### src/rtl/btn_event_arbiter.sv
// btn_event_arbiter
// Turns raw push-button levels into one event per press, holds the events as
// pending requests and hands them out round-robin as a single-cycle strobe
// tagged with the channel ID. A minimum idle gap follows every strobe, and a
// downstream busy flag blocks new grants while the arbiter is idle.
module btn_event_arbiter #(
  parameter int N_CH = 4,
  parameter int ID_W = 2,
  parameter int GAP  = 2
) (
  input  logic            clk,
  input  logic            rst,
  input  logic [N_CH-1:0] btn,
  input  logic            busy,
  output logic            out,
  output logic [ID_W-1:0] out_id,
  output logic [N_CH-1:0] pending,
  output logic [N_CH-1:0] overrun,
  output logic [1:0]      state_test
);

  localparam int IDX_W = (N_CH > 1) ? $clog2(N_CH) : 1;
  localparam logic [3:0] GAP_LOAD = (GAP > 0) ? 4'(GAP - 1) : 4'd0;
  localparam logic [ID_W-1:0] PTR_RST = ID_W'(N_CH - 1);

  typedef enum logic [1:0] {
    S_IDLE  = 2'b00,
    S_ISSUE = 2'b01,
    S_GAP   = 2'b10
  } state_t;

  // Round-robin pick: first set request strictly after ptr, wrapping around.
  // ptr itself is examined last, so the most recent winner has lowest priority.
  function automatic logic [ID_W-1:0] rr_pick(input logic [N_CH-1:0] req,
                                              input logic [ID_W-1:0] ptr);
    logic [ID_W-1:0] win;
    logic            hit;
    int              idx;
    win = ptr;
    hit = 1'b0;
    for (int k = 1; k <= N_CH; k++) begin
      idx = (int'(ptr) + k) % N_CH;
      if (!hit && req[idx[IDX_W-1:0]]) begin
        win = ID_W'(idx);
        hit = 1'b1;
      end
    end
    return win;
  endfunction

  // Gap counter step; never wraps below zero.
  function automatic logic [3:0] sat_dec(input logic [3:0] v);
    return (v == 4'd0) ? 4'd0 : v - 4'd1;
  endfunction

  // ---------------------------------------------------------------------------
  // Stage p0: press detectors and pending/overrun request bookkeeping
  // ---------------------------------------------------------------------------
  logic [N_CH-1:0] armed_p0;
  logic [N_CH-1:0] pend_p0;
  logic [N_CH-1:0] ovr_p0;

  // ---------------------------------------------------------------------------
  // Stage p1: arbiter FSM and registered strobe outputs
  // ---------------------------------------------------------------------------
  state_t          state_p1;
  logic            out_p1;
  logic [ID_W-1:0] out_id_p1;
  logic [ID_W-1:0] ptr_p1;
  logic [3:0]      cnt_p1;

  logic [N_CH-1:0] evt;
  logic            gnt;
  logic [ID_W-1:0] win;
  logic [N_CH-1:0] gnt_mask;
  logic [N_CH-1:0] armed_nxt;
  logic [N_CH-1:0] pend_nxt;
  logic [N_CH-1:0] ovr_nxt;

  // Event detection, grant decision and next request state.
  always_comb begin
    evt       = armed_p0 & btn;
    win       = rr_pick(pend_p0, ptr_p1);
    gnt       = (state_p1 == S_IDLE) && (|pend_p0) && !busy;
    gnt_mask  = gnt ? (N_CH'(1) << win) : '0;
    // ARMED stays armed while low and leaves on a press; WAIT_REL re-arms on
    // release and stays while held. Both collapse to "armed iff btn was low".
    armed_nxt = ~btn;
    // A same-edge grant and press on one channel leaves the request set and
    // is not counted as an overrun: the old request was consumed.
    pend_nxt  = (pend_p0 & ~gnt_mask) | evt;
    ovr_nxt   = ovr_p0 | (evt & pend_p0 & ~gnt_mask);
  end

  // Press detector and request registers.
  always_ff @(posedge clk or posedge rst) begin
    if (rst) begin
      armed_p0 <= '1;
      pend_p0  <= '0;
      ovr_p0   <= '0;
    end else begin
      armed_p0 <= armed_nxt;
      pend_p0  <= pend_nxt;
      ovr_p0   <= ovr_nxt;
    end
  end

  // Arbiter FSM: grant in IDLE, one strobe cycle in ISSUE, then GAP idle cycles.
  always_ff @(posedge clk or posedge rst) begin
    if (rst) begin
      state_p1  <= S_IDLE;
      out_p1    <= 1'b0;
      out_id_p1 <= '0;
      ptr_p1    <= PTR_RST;
      cnt_p1    <= 4'd0;
    end else begin
      case (state_p1)
        S_IDLE: begin
          if (gnt) begin
            out_p1    <= 1'b1;
            out_id_p1 <= win;
            ptr_p1    <= win;
            state_p1  <= S_ISSUE;
          end else begin
            out_p1    <= 1'b0;
          end
        end
        S_ISSUE: begin
          out_p1 <= 1'b0;
          if (GAP == 0) begin
            state_p1 <= S_IDLE;
          end else begin
            cnt_p1   <= GAP_LOAD;
            state_p1 <= S_GAP;
          end
        end
        S_GAP: begin
          out_p1 <= 1'b0;
          if (cnt_p1 == 4'd0) begin
            state_p1 <= S_IDLE;
          end else begin
            cnt_p1 <= sat_dec(cnt_p1);
          end
        end
        default: begin
          out_p1   <= 1'b0;
          state_p1 <= S_IDLE;
        end
      endcase
    end
  end

  assign out        = out_p1;
  assign out_id     = out_id_p1;
  assign pending    = pend_p0;
  assign overrun    = ovr_p0;
  assign state_test = state_p1;

  // The strobe is always a single cycle and names a real channel.
  a_single_strobe : assert property (@(posedge clk) disable iff (rst) out_p1 |=> !out_p1);
  a_valid_id      : assert property (@(posedge clk) disable iff (rst) out_p1 |-> (int'(out_id_p1) < N_CH));

endmodule
### config.mk
export PLATFORM = asap7
export DESIGN_NAME = btn_event_arbiter
export DESIGN_NICKNAME = d
export VERILOG_FILES = /design/src/rtl/btn_event_arbiter.sv
export SDC_FILE = /design/constraint.sdc
export NUM_CORES = 1
export LEC_CHECK = 0
export ABC_AREA = 0
export BUFFER_PORTS_ARGS = -buffer_cell BUFx3_ASAP7_75t_R
export CORE_ASPECT_RATIO = 0.8
export CORE_MARGIN = 0.5
export CORE_UTILIZATION = 60
export CORNER = TC
export CTS_BUF_LIST = BUFx8_ASAP7_75t_R
export DETAILED_ROUTE_END_ITERATION = 16
export PLACE_DENSITY = 0.84
export RECOVER_POWER = 100
export SKIP_LAST_GASP = 1
export SLEW_MARGIN = 20
export SYNTH_ARGS = -nofsm -noshare
export SYNTH_HDL_FRONTEND = slang
export SYNTH_SLANG_ARGS = --single-unit
### constraint.sdc
# times in ps, capacitances in fF
create_clock -name clk -period 570 [get_ports clk]
set_input_delay 114 -clock clk [delete_from_list [all_inputs] [get_ports clk]]
set_output_delay 114 -clock clk [all_outputs]
set_load 1 [all_outputs]
; Word level (Yosys, flattened, before mapping)
; Cells that the tools add are included.
[classes]
n_addsub = 5
multipliers = 0
div_mod_pow = 0
order_cmp = 4
n_eq_ne = 5
n_shift = 1
muxes = 23
n_bitwise = 8
n_reduce_logical = 16
[ops]
columns = operator, n
row1 = $and A4 B4 Y4, 4
row2 = $lt A2 B3 Y1 const B, 4
row3 = $mux W2, 6
row4 = $mux W1, 9
row5 = $bmux W1 S2, 4
row6 = $mux W4, 2
row7 = $not A4 Y4, 2
row8 = $or A4 B4 Y4, 2
row9 = $pmux W4 S2, 1
row10 = $ne A2 B2 Y1 const B, 3
row11 = $pmux W2 S3, 1
row12 = $reduce_and A2 Y1, 3
row13 = $logic_and A1 B1 Y1, 5
row14 = $add A2 B1 Y2 const B, 2
row15 = $add A2 B2 Y2 const B, 2
row16 = $logic_not A1 Y1, 4
row17 = $logic_not A4 Y1, 1
row18 = $reduce_or A4 Y1, 1
row19 = $shl A1 B2 Y4 const A, 1
row20 = $sub A4 B1 Y4 const B, 1
row21 = $eq A2 B1 Y1 const B, 1
row22 = $eq A2 B2 Y1 const B, 1
row23 = $logic_not A2 Y1, 1
row24 = $reduce_bool A2 Y1, 1
[word_totals]
ff_bits = 23
latchBits = 0
ramBits = 0
mem_bits_ro = 0
inputBits = 7
out_inout_bits = 13
memories = 0

; Logic depth before layout (Yosys ltp)
; Gate-level depths: netlist of the first run.
[logic_depth]
word_depth = 18
ltp_mapped = 6
ltp_nobuf = 4

; Worst setup path after synthesis of the first run
; OpenSTA, ideal clock, no wires.
[synth_path]
path_kind = input to register
start = input port busy
end = register pend_p0[1] (netlist: pending[1])
setup_time_ps = 8.8
t_arrival_ps = 235.3
slack_ps = 326.0
path_stages = 4
path_buffers = 1
path_cell_list = OR4x1 > BUFx6f > AO21x1 > OA31x2
[synth_via]
elab_chain_len = 6
[synth_rtl]
columns = item, line
row1 = start: declaration, 14  ; input logic busy,
row2 = $logic_not A1 Y1, 84  ; gnt = (state_p1 == S_IDLE) && (|pend_p0) && !busy;
row3 = $logic_and A1 B1 Y1, 84
row4 = $mux W4, 85  ; gnt_mask = gnt ? (N_CH'(1) << win) : '0;
row5 = $not A4 Y4, 91  ; pend_nxt = (pend_p0 & ~gnt_mask) | evt;
row6 = $and A4 B4 Y4, 91
row7 = $or A4 B4 Y4, 91
row8 = named net pend_nxt[1], 77  ; logic [N_CH-1:0] pend_nxt;
row9 = end signal: assignment, 103  ; pend_p0 <= pend_nxt;
row10 = end: declaration, 60  ; logic [N_CH-1:0] pend_p0;
; The timed path passes the listed nets, and every way through them passes these cells.
; A chain may end at the register's enable or synchronous reset.

; Final worst setup path of the first run
[layout_path]
start = register state_p1[1] (netlist: state_test[1])
end = output port state_test[1]
[layout_rtl]
columns = item, line
row1 = start: declaration, 66  ; state_t state_p1;
row2 = start signal: assignment, 111  ; state_p1 <= S_IDLE;
row3 = start signal: assignment, 123  ; state_p1 <= S_ISSUE;
row4 = start signal: assignment, 131  ; state_p1 <= S_IDLE;
row5 = end: declaration, 19  ; output logic [1:0] state_test
; No word-level cell between the ends.

==> flow_metrics.py, run 1 <==
metrics = {
    "finish": {
        "num-fill-cells": 168,
        "num-nets-final": 170,
        "final-seq-area_um2": 8.72,
        "multi_input_area_um2": 8.03,
        "drive_above_1_share_pct": 24.7,
        "antenna_cells": 0,
        "instances_no_fill": 198,
        "area_growth_pct": 18.8,
    },
    "floorplanning": {
        "num_rows": 18,
        "io_pins": 20,
        "core_area_um2": 29.9,
        "die_y_um": 5.98,
        "start_util_pct": 62.3,
        "fp.dieArea_um2": 43.3,
        "dieWidth_um": 7.23,
    },
    "setup_path": {
        "path_class": "flip-flop to primary output",
        "critPathMaxStageDelay_ps": 78,
        "crit_family": "flip-flops",
        "crit_path_cell_trace": "INVx1 > BUFx2",
        "worstPathMaxFanout": 9,
        "crit_buf_inv": 2,
        "cp_slowest_cell": "DFFASRHQNx1",
        "crit_arrival_ps": 200,
        "cp.required_ps": 456,
        "start_kind": "flip-flop",
        "endpoint_kind": "primary output",
    },
    "cts": {
        "post-cts-setup-buffers": 0,
        "cts_hold_buf": 0,
        "worstSkewPairLatency_ps": 45,
        "clock_path_buffers": 2,
        "cts_inserted_buffers": 3,
        "cts.repair.resized": 0,
        "tritoncts": "done",
        "cts_root_buffer": "BUFx8",
        "cts.sinks": 23,
        "clk_pin_slew_ps": 16,
        "h-tree-depth": 1,
    },
    "routing": {
        "antenna_left": 0,
        "via_count": 1307,
        "wl_m4_um": 36,
        "wirelength_um": 316,
        "wl_m2_um": 115,
        "drc": 0,
        "drt-vias-per-instance": 6.60,
        "dr_wl_m3_um": 153,
        "drtIter0Drc": 25,
        "detail_route.first_pass.iterations": 2,
        "routedWlPerCell_um": 1.60,
    },
    "timing": {
        "final_hold_viol_count": 0,
        "rsz0062_at_grt": "false",
        "fmax_mhz": 3190,
        "slew_headroom_pct": 33.9,
        "finalCriticalPeriod_ps": 314,
        "setup_tns_ps": 0,
        "skew_ps": 1.83,
        "fin_crit_sh_pct": 55.1,
        "report.final.setup_viol": 0,
        "finalMaxSlewViolations": 0,
        "tightest_slew_ps": 212,
    },
    "yosys": {
        "ys_seq_area_share_pct": 46.8,
        "synth_area_leaders": "DFFASRHQNx1, OA31x2, INVx1",
        "yosysUniqueCellTypes": 27,
        "syn-cell-area_um2": 18.6,
        "ys_warn_count": 1,
        "syn_avg_cell_area_um2": 0.154,
        "ys_ff_latch": 23,
        "netlist.area_leader.share_pct": 46.8,
        "synth_cells": 121,
        "synth_top_area_cell": "DFFASRHQNx1",
    },
    "global_route": {
        "grt_pass1_wl_um": 523,
        "grt_pass1_vias": 1215,
        "track_usage_pct": 9.94,
        "grt_max_degree": 24,
        "grt_overflow": 0,
    },
    "pwr": {
        "p_per_area_nw_per_um2": 8950,
        "clockPowerShare_pct": 16.7,
        "leakage_nw": 13.8,
        "p_int_mw": 0.117,
        "pwr-share-comb_pct": 45.3,
        "peakVddDrop_v": 0.00241,
        "seq_power_share_pct": 38.0,
        "switching_power_mw": 0.0813,
        "switching_share_pct": 41.0,
    },
    "placement": {
        "io_buffer_count": 19,
        "dp.cells": 194,
        "dp_hpwl_um": 232,
        "routabilityCongestion": 0.546,
    },
    "flow_run": {
        "drv_cap": 0,
    },
    "run_status": {
        "run_status": "completed",
    },
    "hold_path": {
        "hp-class": "flip-flop to flip-flop",
    },
}
registers in the layout, summed over array words and instances, names as in the netlist:
signal      count
state_test      2
ptr_p1          2
overrun         4
armed_p0        4
pending         4
out_id          2
out             1
cnt_p1          4
through the flow:
step / utilization (%) / instance area [um2] / power (mW) / worst slack (ps) / hold slack, ps
floorplan: - / 19.6 / 0.154 / 326 / 66.1
global placement: 73.1 / 21.9 / 0.166 / 287 / 70.5
detailed placement: 73.1 / 21.9 / 0.168 / 287 / 71.2
CTS: 75.0 / 22.4 / 0.201 / 273 / 70.9
global route: 74.0 / 22.1 / 0.205 / 249 / 75.0
finish: 74.0 / 22.1 / 0.198 / 256 / 71.3
logic make-up after synthesis:
kind of cell	count (synthesis)	share of synthesized area, %
and+or+nand+nor	24	11.9
DFF	23	46.8
buffers and inverters	33	9.86
AOI/OAI and AO/OA	39	30.5
other	1	0.235
adders and majority gates	1	0.704
metal layers:
layer  GRT usage (%)  part of all wire [%]  vias to the layer above
M7                 0                     0                        -
M6                 0                     0                        0
M5              2.66                   3.2                        0
M4              3.29                    11                       17
M3              19.8                    48                      108
M2              23.3                    36                      702
M1                 -                     -                      480
final timing paths:
| check | startpoint | endpoint | slack (ps) | cells past startpoint |
|---|---|---|---|---|
| worst max-delay path | state_test[1] | state_test[1] | 256 | 2 |
| worst min-delay path | cnt_p1[3] | cnt_p1[3] | 71 | 1 |
| worst max register to register | state_test[1] | overrun[0] | 284 | 4 |
| worst min register to register | cnt_p1[3] | cnt_p1[3] | 71 | 1 |
| max in group asynchronous | rst | armed_p0[3] | 366 | 2 |
| min in group asynchronous | rst | cnt_p1[0] | 116 | 2 |
cells in the final DEF (no fill, tap or decap), types with 4 or more instances in the layout:
| cell type | instances |
|---|---|
| AO21x1 | 11 |
| BUFx2 | 16 |
| DFFASRHQNx1 | 23 |
| INVx1 | 28 |
| NAND2x1 | 8 |
| OA21x2 | 4 |
| OA31x2 | 8 |
| OR3x1 | 7 |
| TIEHIx1 | 23 |
cell usage after synthesis:
master,n
INVx1,23
BUFx2,1
AO22x1,2
AOI211x1,1
AO21x1,11
AND5x1,2
OA31x2,8
AO221x1,3
AND2x2,1
MAJx2,1
BUFx6f,2
OAI21x1,2
INVx4,1
AOI221x1,3
AND4x1,3
DFFASRHQNx1,23
INVx2,5
TIEHIx1,1
NAND2x1,8
AO211x2,2
OR3x1,7
AND3x1,2
AO32x1,2
OA21x2,4
OAI22x1,1
OR4x1,1
BUFx3,1
cell type report:
type	count	share of cell area (%)
clock buffers	3	2.37
inverters	29	5.93
tie cells	23	4.55
clock inverters	1	0.264
repair buffers	19	6.46
well taps	36	4.74
flip-flops and latches	23	39.4
multi-input cells	64	36.3
power groups by stage:
stage          Combinational [mW]  Clock (mW)  Sequential, mW
6_report                   0.0897      0.0332          0.0753
5_1_grt                    0.0936      0.0351          0.0764
4_1_cts                    0.0919      0.0336          0.0756
3_5_place_dp               0.0914           0          0.0766
3_3_place_gp               0.0903           0          0.0759
2_1_floorplan              0.0834           0          0.0702
Power figures use the tool's default switching activity.
==> inputs of run 2 (changes only) <==
Settings changed: ABC_AREA 0 to 1, CORE_UTILIZATION 60 to 53, PLACE_DENSITY 0.84 to 0.79.
Clock period 570 ps to 257 ps, I/O delays scaled along.
==> run 2 against run 1 <==
Sequential cell count did not move. Non-clock buffer count rose by 10. Utilization fell by 5.9 points. Worst hold slack got worse by 60 ps. Critical path type unchanged.
==> flow_metrics.py, run 2 <==
metrics = {
    "yosys": {
        "yosys.area_share.simple_pct": 23.8,
        "async_flop_share_pct": 100,
        "synth_top_area_cell": "DFFASRHQNx1",
        "synth_area_leaders": "DFFASRHQNx1, OAI21x1, NAND2x1",
        "synth_common_cells": "DFFASRHQNx1, INVx1, NAND2x1, OAI21x1, NOR2x1",
        "ys.flop_type": "DFFASRHQNx1",
        "syn-cell-area_um2": 18.0,
        "synth_cells": 127,
        "ys_warn_count": 1,
        "ys_seq_area_share_pct": 48.3,
        "netlist.area_leader.share_pct": 48.3,
        "synth_comb_area_leader": "simple AND/OR/NAND/NOR gates",
        "synth_compound_area_share_pct": 18.0,
        "ys_ff_latch": 23,
        "synthAdderAreaFrac_pct": 0,
        "synth-xor-area-share_pct": 0,
        "syn_avg_cell_area_um2": 0.142,
        "yosysUniqueCellTypes": 26,
        "post-synth-top-count-cell": "DFFASRHQNx1",
    },
    "cts": {
        "cts_hold_buf": 0,
        "clock_path_buffers": 2,
        "post-cts-setup-buffers": 0,
        "cts_root_buffer": "BUFx8",
        "cts.sinks": 23,
        "tritoncts": "done",
        "worstSkewPairLatency_ps": 46,
        "cts_inserted_buffers": 3,
        "h-tree-depth": 1,
        "clk_pin_slew_ps": 17,
        "cts.repair.resized": 0,
    },
    "hold_path": {
        "hp-class": "input port to flip-flop",
        "min_to": "armed_p0[1]",
        "hold_depth": 2,
        "min-delay-start": "btn[1]",
    },
    "pwr": {
        "p_per_area_nw_per_um2": 22400,
        "leakage_nw": 15.2,
        "peakVddDrop_v": 0.00562,
    },
    "routing": {
        "wirelength_um": 283,
        "antenna_left": 0,
        "drc": 0,
        "detail_route.first_pass.iterations": 2,
        "drtIter0Drc": 21,
        "routedWlPerCell_um": 1.30,
        "drt-vias-per-instance": 5.42,
        "via_count": 1176,
    },
    "timing": {
        "setup_tns_ps": 0,
        "finalWorstSetupSlack_ps": 9.18,
        "finalCriticalPeriod_ps": 248,
        "rsz0062_at_grt": "false",
        "skew_ps": 1.83,
        "tightest_slew_ps": 76.3,
        "finalMaxSlewViolations": 0,
        "fmax_mhz": 4040,
        "fin_crit_sh_pct": 96.4,
        "final_hold_viol_count": 0,
        "slew_headroom_pct": 76.2,
        "report.final.setup_viol": 0,
    },
    "floorplanning": {
        "start_util_pct": 54.3,
        "core_area_um2": 33.2,
        "fp.dieArea_um2": 46.8,
        "io_pins": 20,
        "num_rows": 19,
        "die_y_um": 6.22,
        "dieWidth_um": 7.52,
    },
    "global_route": {
        "grt_max_degree": 15,
        "grt_pass1_wl_um": 485,
        "grt_overflow": 0,
        "grt_pass1_vias": 1121,
        "track_usage_pct": 8.63,
    },
    "finish": {
        "drive_above_1_share_pct": 29.6,
        "most-common-layout-cells": "INVx1, DFFASRHQNx1, TIEHIx1, BUFx2",
        "area_growth_pct": 25.5,
        "antenna_cells": 0,
        "num-nets-final": 187,
    },
    "placement": {
        "dp_hpwl_um": 238,
        "io_buffer_count": 19,
        "routabilityCongestion": 0.492,
        "dp_slack_ps": 14.4,
    },
    "setup_path": {
        "crit_arrival_ps": 196,
        "endpoint_kind": "primary output",
        "reg2reg_slack_ps": 11,
        "worstPathMaxFanout": 5,
        "start_kind": "flip-flop",
        "cp_slowest_cell": "DFFASRHQNx1",
        "r2r_end": "pending[2]",
        "cp.required_ps": 206,
        "path_class": "flip-flop to primary output",
        "critPathMaxStageDelay_ps": 86,
        "crit_path_cell_trace": "INVx1 > BUFx3",
        "r2r_cells": 6,
        "r2r-start": "pending[1]",
    },
    "run_status": {
        "run_status": "completed",
    },
    "flow_run": {
        "drv_cap": 0,
    },
}
## run 2: changes by cell type in the layout (fill, tap and decap cells not counted), moves of 3 or more
cell / change
OR3x1: -6
OAI21x1: +13
AOI21x1: +5
OA31x2: -8
NAND2x1: +7
OR2x2: +4
INVx2: +3
NOR2x1: +11
AO221x1: -3
AOI221x1: -3
BUFx3: +9
INVx1: -5
AO21x1: -8
## run 2: worst max-delay path, delay by kind of cell, from the launching register on
family / cells / cell delay, ps
flip-flops: 1 / 86
buffers and inverters: 2 / 65
## run 2: through the flow
step | instances | instance area [um2] | power, mW | utilization (%) | hold WS, ps
floorplan | 149 | 19.1 | 0.381 | - | 46.4
global placement | 213 | 22.4 | 0.441 | 67.4 | 54.9
detailed placement | 213 | 22.4 | 0.444 | 67.4 | 55.6
CTS | 217 | 23.0 | 0.517 | 69.2 | 11.0
global route | 217 | 22.6 | 0.526 | 68.1 | 11.3
finish | 217 | 22.6 | 0.507 | 68.1 | 11.8
## run 2: where the power goes
part / switching, mW / leakage [nW] / total [mW] / internal [mW]
Combinational: 0.165 / 10.2 / 0.276 / 0.111
Sequential: 0.0266 / 4.19 / 0.156 / 0.129
Clock: 0.0337 / 0.767 / 0.0745 / 0.0409
## run 2: worst max path at each step
stage                     startpoint         end  slack (ps)  cells past startpoint
after global placement    pending[3]  overrun[1]          18                      6
after CTS                 pending[3]  pending[3]          12                      3
final                     pending[1]  pending[1]           9                      2
after detailed placement  pending[3]  overrun[2]          14                      7
after global routing      pending[3]   ptr_p1[1]           3                      5
after floorplan            ptr_p1[0]  overrun[0]           2                      7
## run 2: cell families after synthesis
family          Yosys count
simple gates             43
buf+inv                  31
compound gates           29
flops                    23
other cells               1
## run 2: per-layer routing
metal  share of wire (%)  wire (um)  vias up  global-route usage, %
M2                    38        108      615                   19.7
M6                     0          0        0                      0
M1                     -          -      469                      -
M5                   2.8          8        0                   3.18
M3                    47        133       77                   16.7
M7                     0          0        -                      0
M4                    12         33       15                   3.09
## run 2: cell type report
type	instances	area [um2]
Fill cell	179	10.6
Sequential cell	23	8.72
Multi-Input combinational cell	72	7.58
Timing Repair Buffer	29	2.29
Inverter	28	1.34
Tap cell	38	1.11
Tie cell	23	1.01
Clock buffer	3	0.525
Clock inverter	1	0.0583
==> inputs of run 3 (changes only) <==
Settings changed: ABC_AREA 1 to unset.
==> run 3 against run 2 <==
Non-clock buffer count rose by 3. Register-to-register slack gained 2 ps. Die area grew 2.8%. Global-route usage increased by 0.67 points. Wire length increased by 20%. Utilization grew 0.83 points. Largest cell class unchanged. Highest routed layer unchanged.
==> flow_metrics.py, run 3 (synthesis results as in run 1) <==
metrics = {
    "run_status": {
        "run_status": "completed",
    },
    "cts": {
        "cts_hold_buf": 0,
        "cts_inserted_buffers": 3,
        "h-tree-depth": 1,
        "cts_root_buffer": "BUFx8",
        "clock_path_buffers": 2,
        "tritoncts": "done",
        "worstSkewPairLatency_ps": 45,
        "post-cts-setup-buffers": 0,
        "cts.repair.resized": 0,
        "cts.sinks": 23,
        "clk_pin_slew_ps": 16,
    },
    "setup_path": {
        "crit_buf_inv": 2,
        "critPathMaxStageDelay_ps": 63,
        "crit_arrival_ps": 272,
        "worstPathMaxFanout": 6,
        "path_class": "flip-flop to flip-flop",
        "crit_family": "compound AO/OA/AOI/OAI gates",
        "cp.required_ps": 285,
        "start_kind": "flip-flop",
        "cp_slowest_cell": "DFFASRHQNx1",
        "crit_path_cell_trace": "BUFx3 > INVx2 > AND3x1 > AO221x1 > OA31x2",
        "endpoint_kind": "flip-flop",
    },
    "finish": {
        "antenna_cells": 0,
        "area_growth_pct": 25.0,
        "final_common_cell": "INVx1",
        "utilization_pct": 68.9,
        "num-nets-final": 183,
        "drive_above_1_share_pct": 32.0,
        "most-common-layout-cells": "INVx1, DFFASRHQNx1, TIEHIx1, BUFx2, AO21x1",
        "num-fill-cells": 168,
    },
    "timing": {
        "tightest_slew_ps": 119,
        "finalMaxSlewViolations": 0,
        "finalCriticalPeriod_ps": 244,
        "fin_crit_sh_pct": 95.0,
        "skew_ps": 2.32,
        "report.final.setup_viol": 0,
        "slew_headroom_pct": 62.8,
        "fmax_mhz": 4100,
        "setup_tns_ps": 0,
        "final_hold_viol_count": 0,
        "rsz0062_at_grt": "false",
        "whs_ps": 16.7,
    },
    "placement": {
        "dp_hpwl_um": 273,
        "io_buffer_count": 19,
        "routabilityCongestion": 0.498,
    },
    "pwr": {
        "seq_power_share_pct": 31.9,
        "clockPowerShare_pct": 15.6,
        "p_per_area_nw_per_um2": 19900,
        "switching_power_mw": 0.185,
        "peakVddDrop_v": 0.00562,
        "leakage_nw": 15.3,
        "pwr-share-comb_pct": 52.5,
        "p_int_mw": 0.279,
        "switching_share_pct": 39.9,
    },
    "floorplanning": {
        "die_y_um": 6.30,
        "start_util_pct": 55.1,
        "num_rows": 19,
        "dieWidth_um": 7.63,
        "io_pins": 20,
        "core_area_um2": 33.8,
        "fp.dieArea_um2": 48.1,
    },
    "global_route": {
        "busiest_layer": "M2",
        "use_m2_pct": 20.9,
        "grt_util_m3_pct": 19.5,
        "grt_max_degree": 13,
        "grt_overflow": 0,
        "grt_pass1_wl_um": 563,
        "grt_pass1_vias": 1286,
        "m4_usage_pct": 3.23,
        "track_usage_pct": 9.30,
    },
    "routing": {
        "detail_route.first_pass.iterations": 3,
        "via_count": 1359,
        "antenna_left": 0,
        "drtIter0Drc": 47,
        "drc": 0,
        "routedWlPerCell_um": 1.59,
        "drt-vias-per-instance": 6.38,
        "wirelength_um": 339,
    },
    "hold_path": {
        "hp-class": "input port to flip-flop",
    },
    "flow_run": {
        "drv_cap": 0,
    },
}
run 3: worst register-to-register path, stage by stage (launching register included):
cell and delay (ps):
DFFASRHQNx1 63, BUFx3 30, INVx2 16, AND3x1 30
AO221x1 47, OA31x2 41
run 3: stage by stage:
step | instances | setup WS (ps) | power [mW] | instance area, um2
floorplan | 143 | 22.5 | 0.340 | 19.6
global placement | 209 | 16.8 | 0.398 | 23.1
detailed placement | 209 | 19.4 | 0.401 | 23.1
CTS | 213 | 15.9 | 0.473 | 23.6
global route | 213 | 7.29 | 0.481 | 23.3
finish | 213 | 12.9 | 0.464 | 23.3
run 3: final cells by class:
class,count,area [um2],share of cell area [%]
clock inverter,1,0.0437,0.188
clock buffer,3,0.525,2.25
sequential,23,8.72,37.4
timing repair buffer,32,2.48,10.6
tie,23,1.01,4.32
tap,38,1.11,4.76
multi-input combinational,64,8.03,34.5
inverter,29,1.37,5.89
run 3: path summary, 6_finish.rpt:
check / startpoint / to / slack (ps) / depth (start not counted)
setup / recovery: pending[3] / pending[0] / 13 / 5
hold / removal: btn[3] / armed_p0[3] / 17 / 2
setup reg to reg: pending[3] / pending[0] / 13 / 5
hold reg to reg: cnt_p1[3] / cnt_p1[3] / 71 / 1
max in group asynchronous: rst / cnt_p1[0] / 148 / 3
min in group asynchronous: rst / out / 30 / 2
run 3: routing by layer:
metal | vias up | part of all wire (%) | wire length [um]
M6 | 0 | 0 | 0
M7 | - | 0 | 0
M3 | 83 | 51 | 174
M1 | 506 | - | -
M4 | 11 | 9.4 | 32
M5 | 0 | 1.5 | 5
M2 | 759 | 37 | 127
run 3: power by group through the flow:
stage | logic [mW] | clock network [mW] | registers, mW
after floorplan | 0.185 | 0 | 0.156
after global placement | 0.248 | 0 | 0.150
after detailed placement | 0.251 | 0 | 0.151
after CTS | 0.251 | 0.0735 | 0.148
after global routing | 0.254 | 0.0771 | 0.150
final | 0.244 | 0.0722 | 0.148
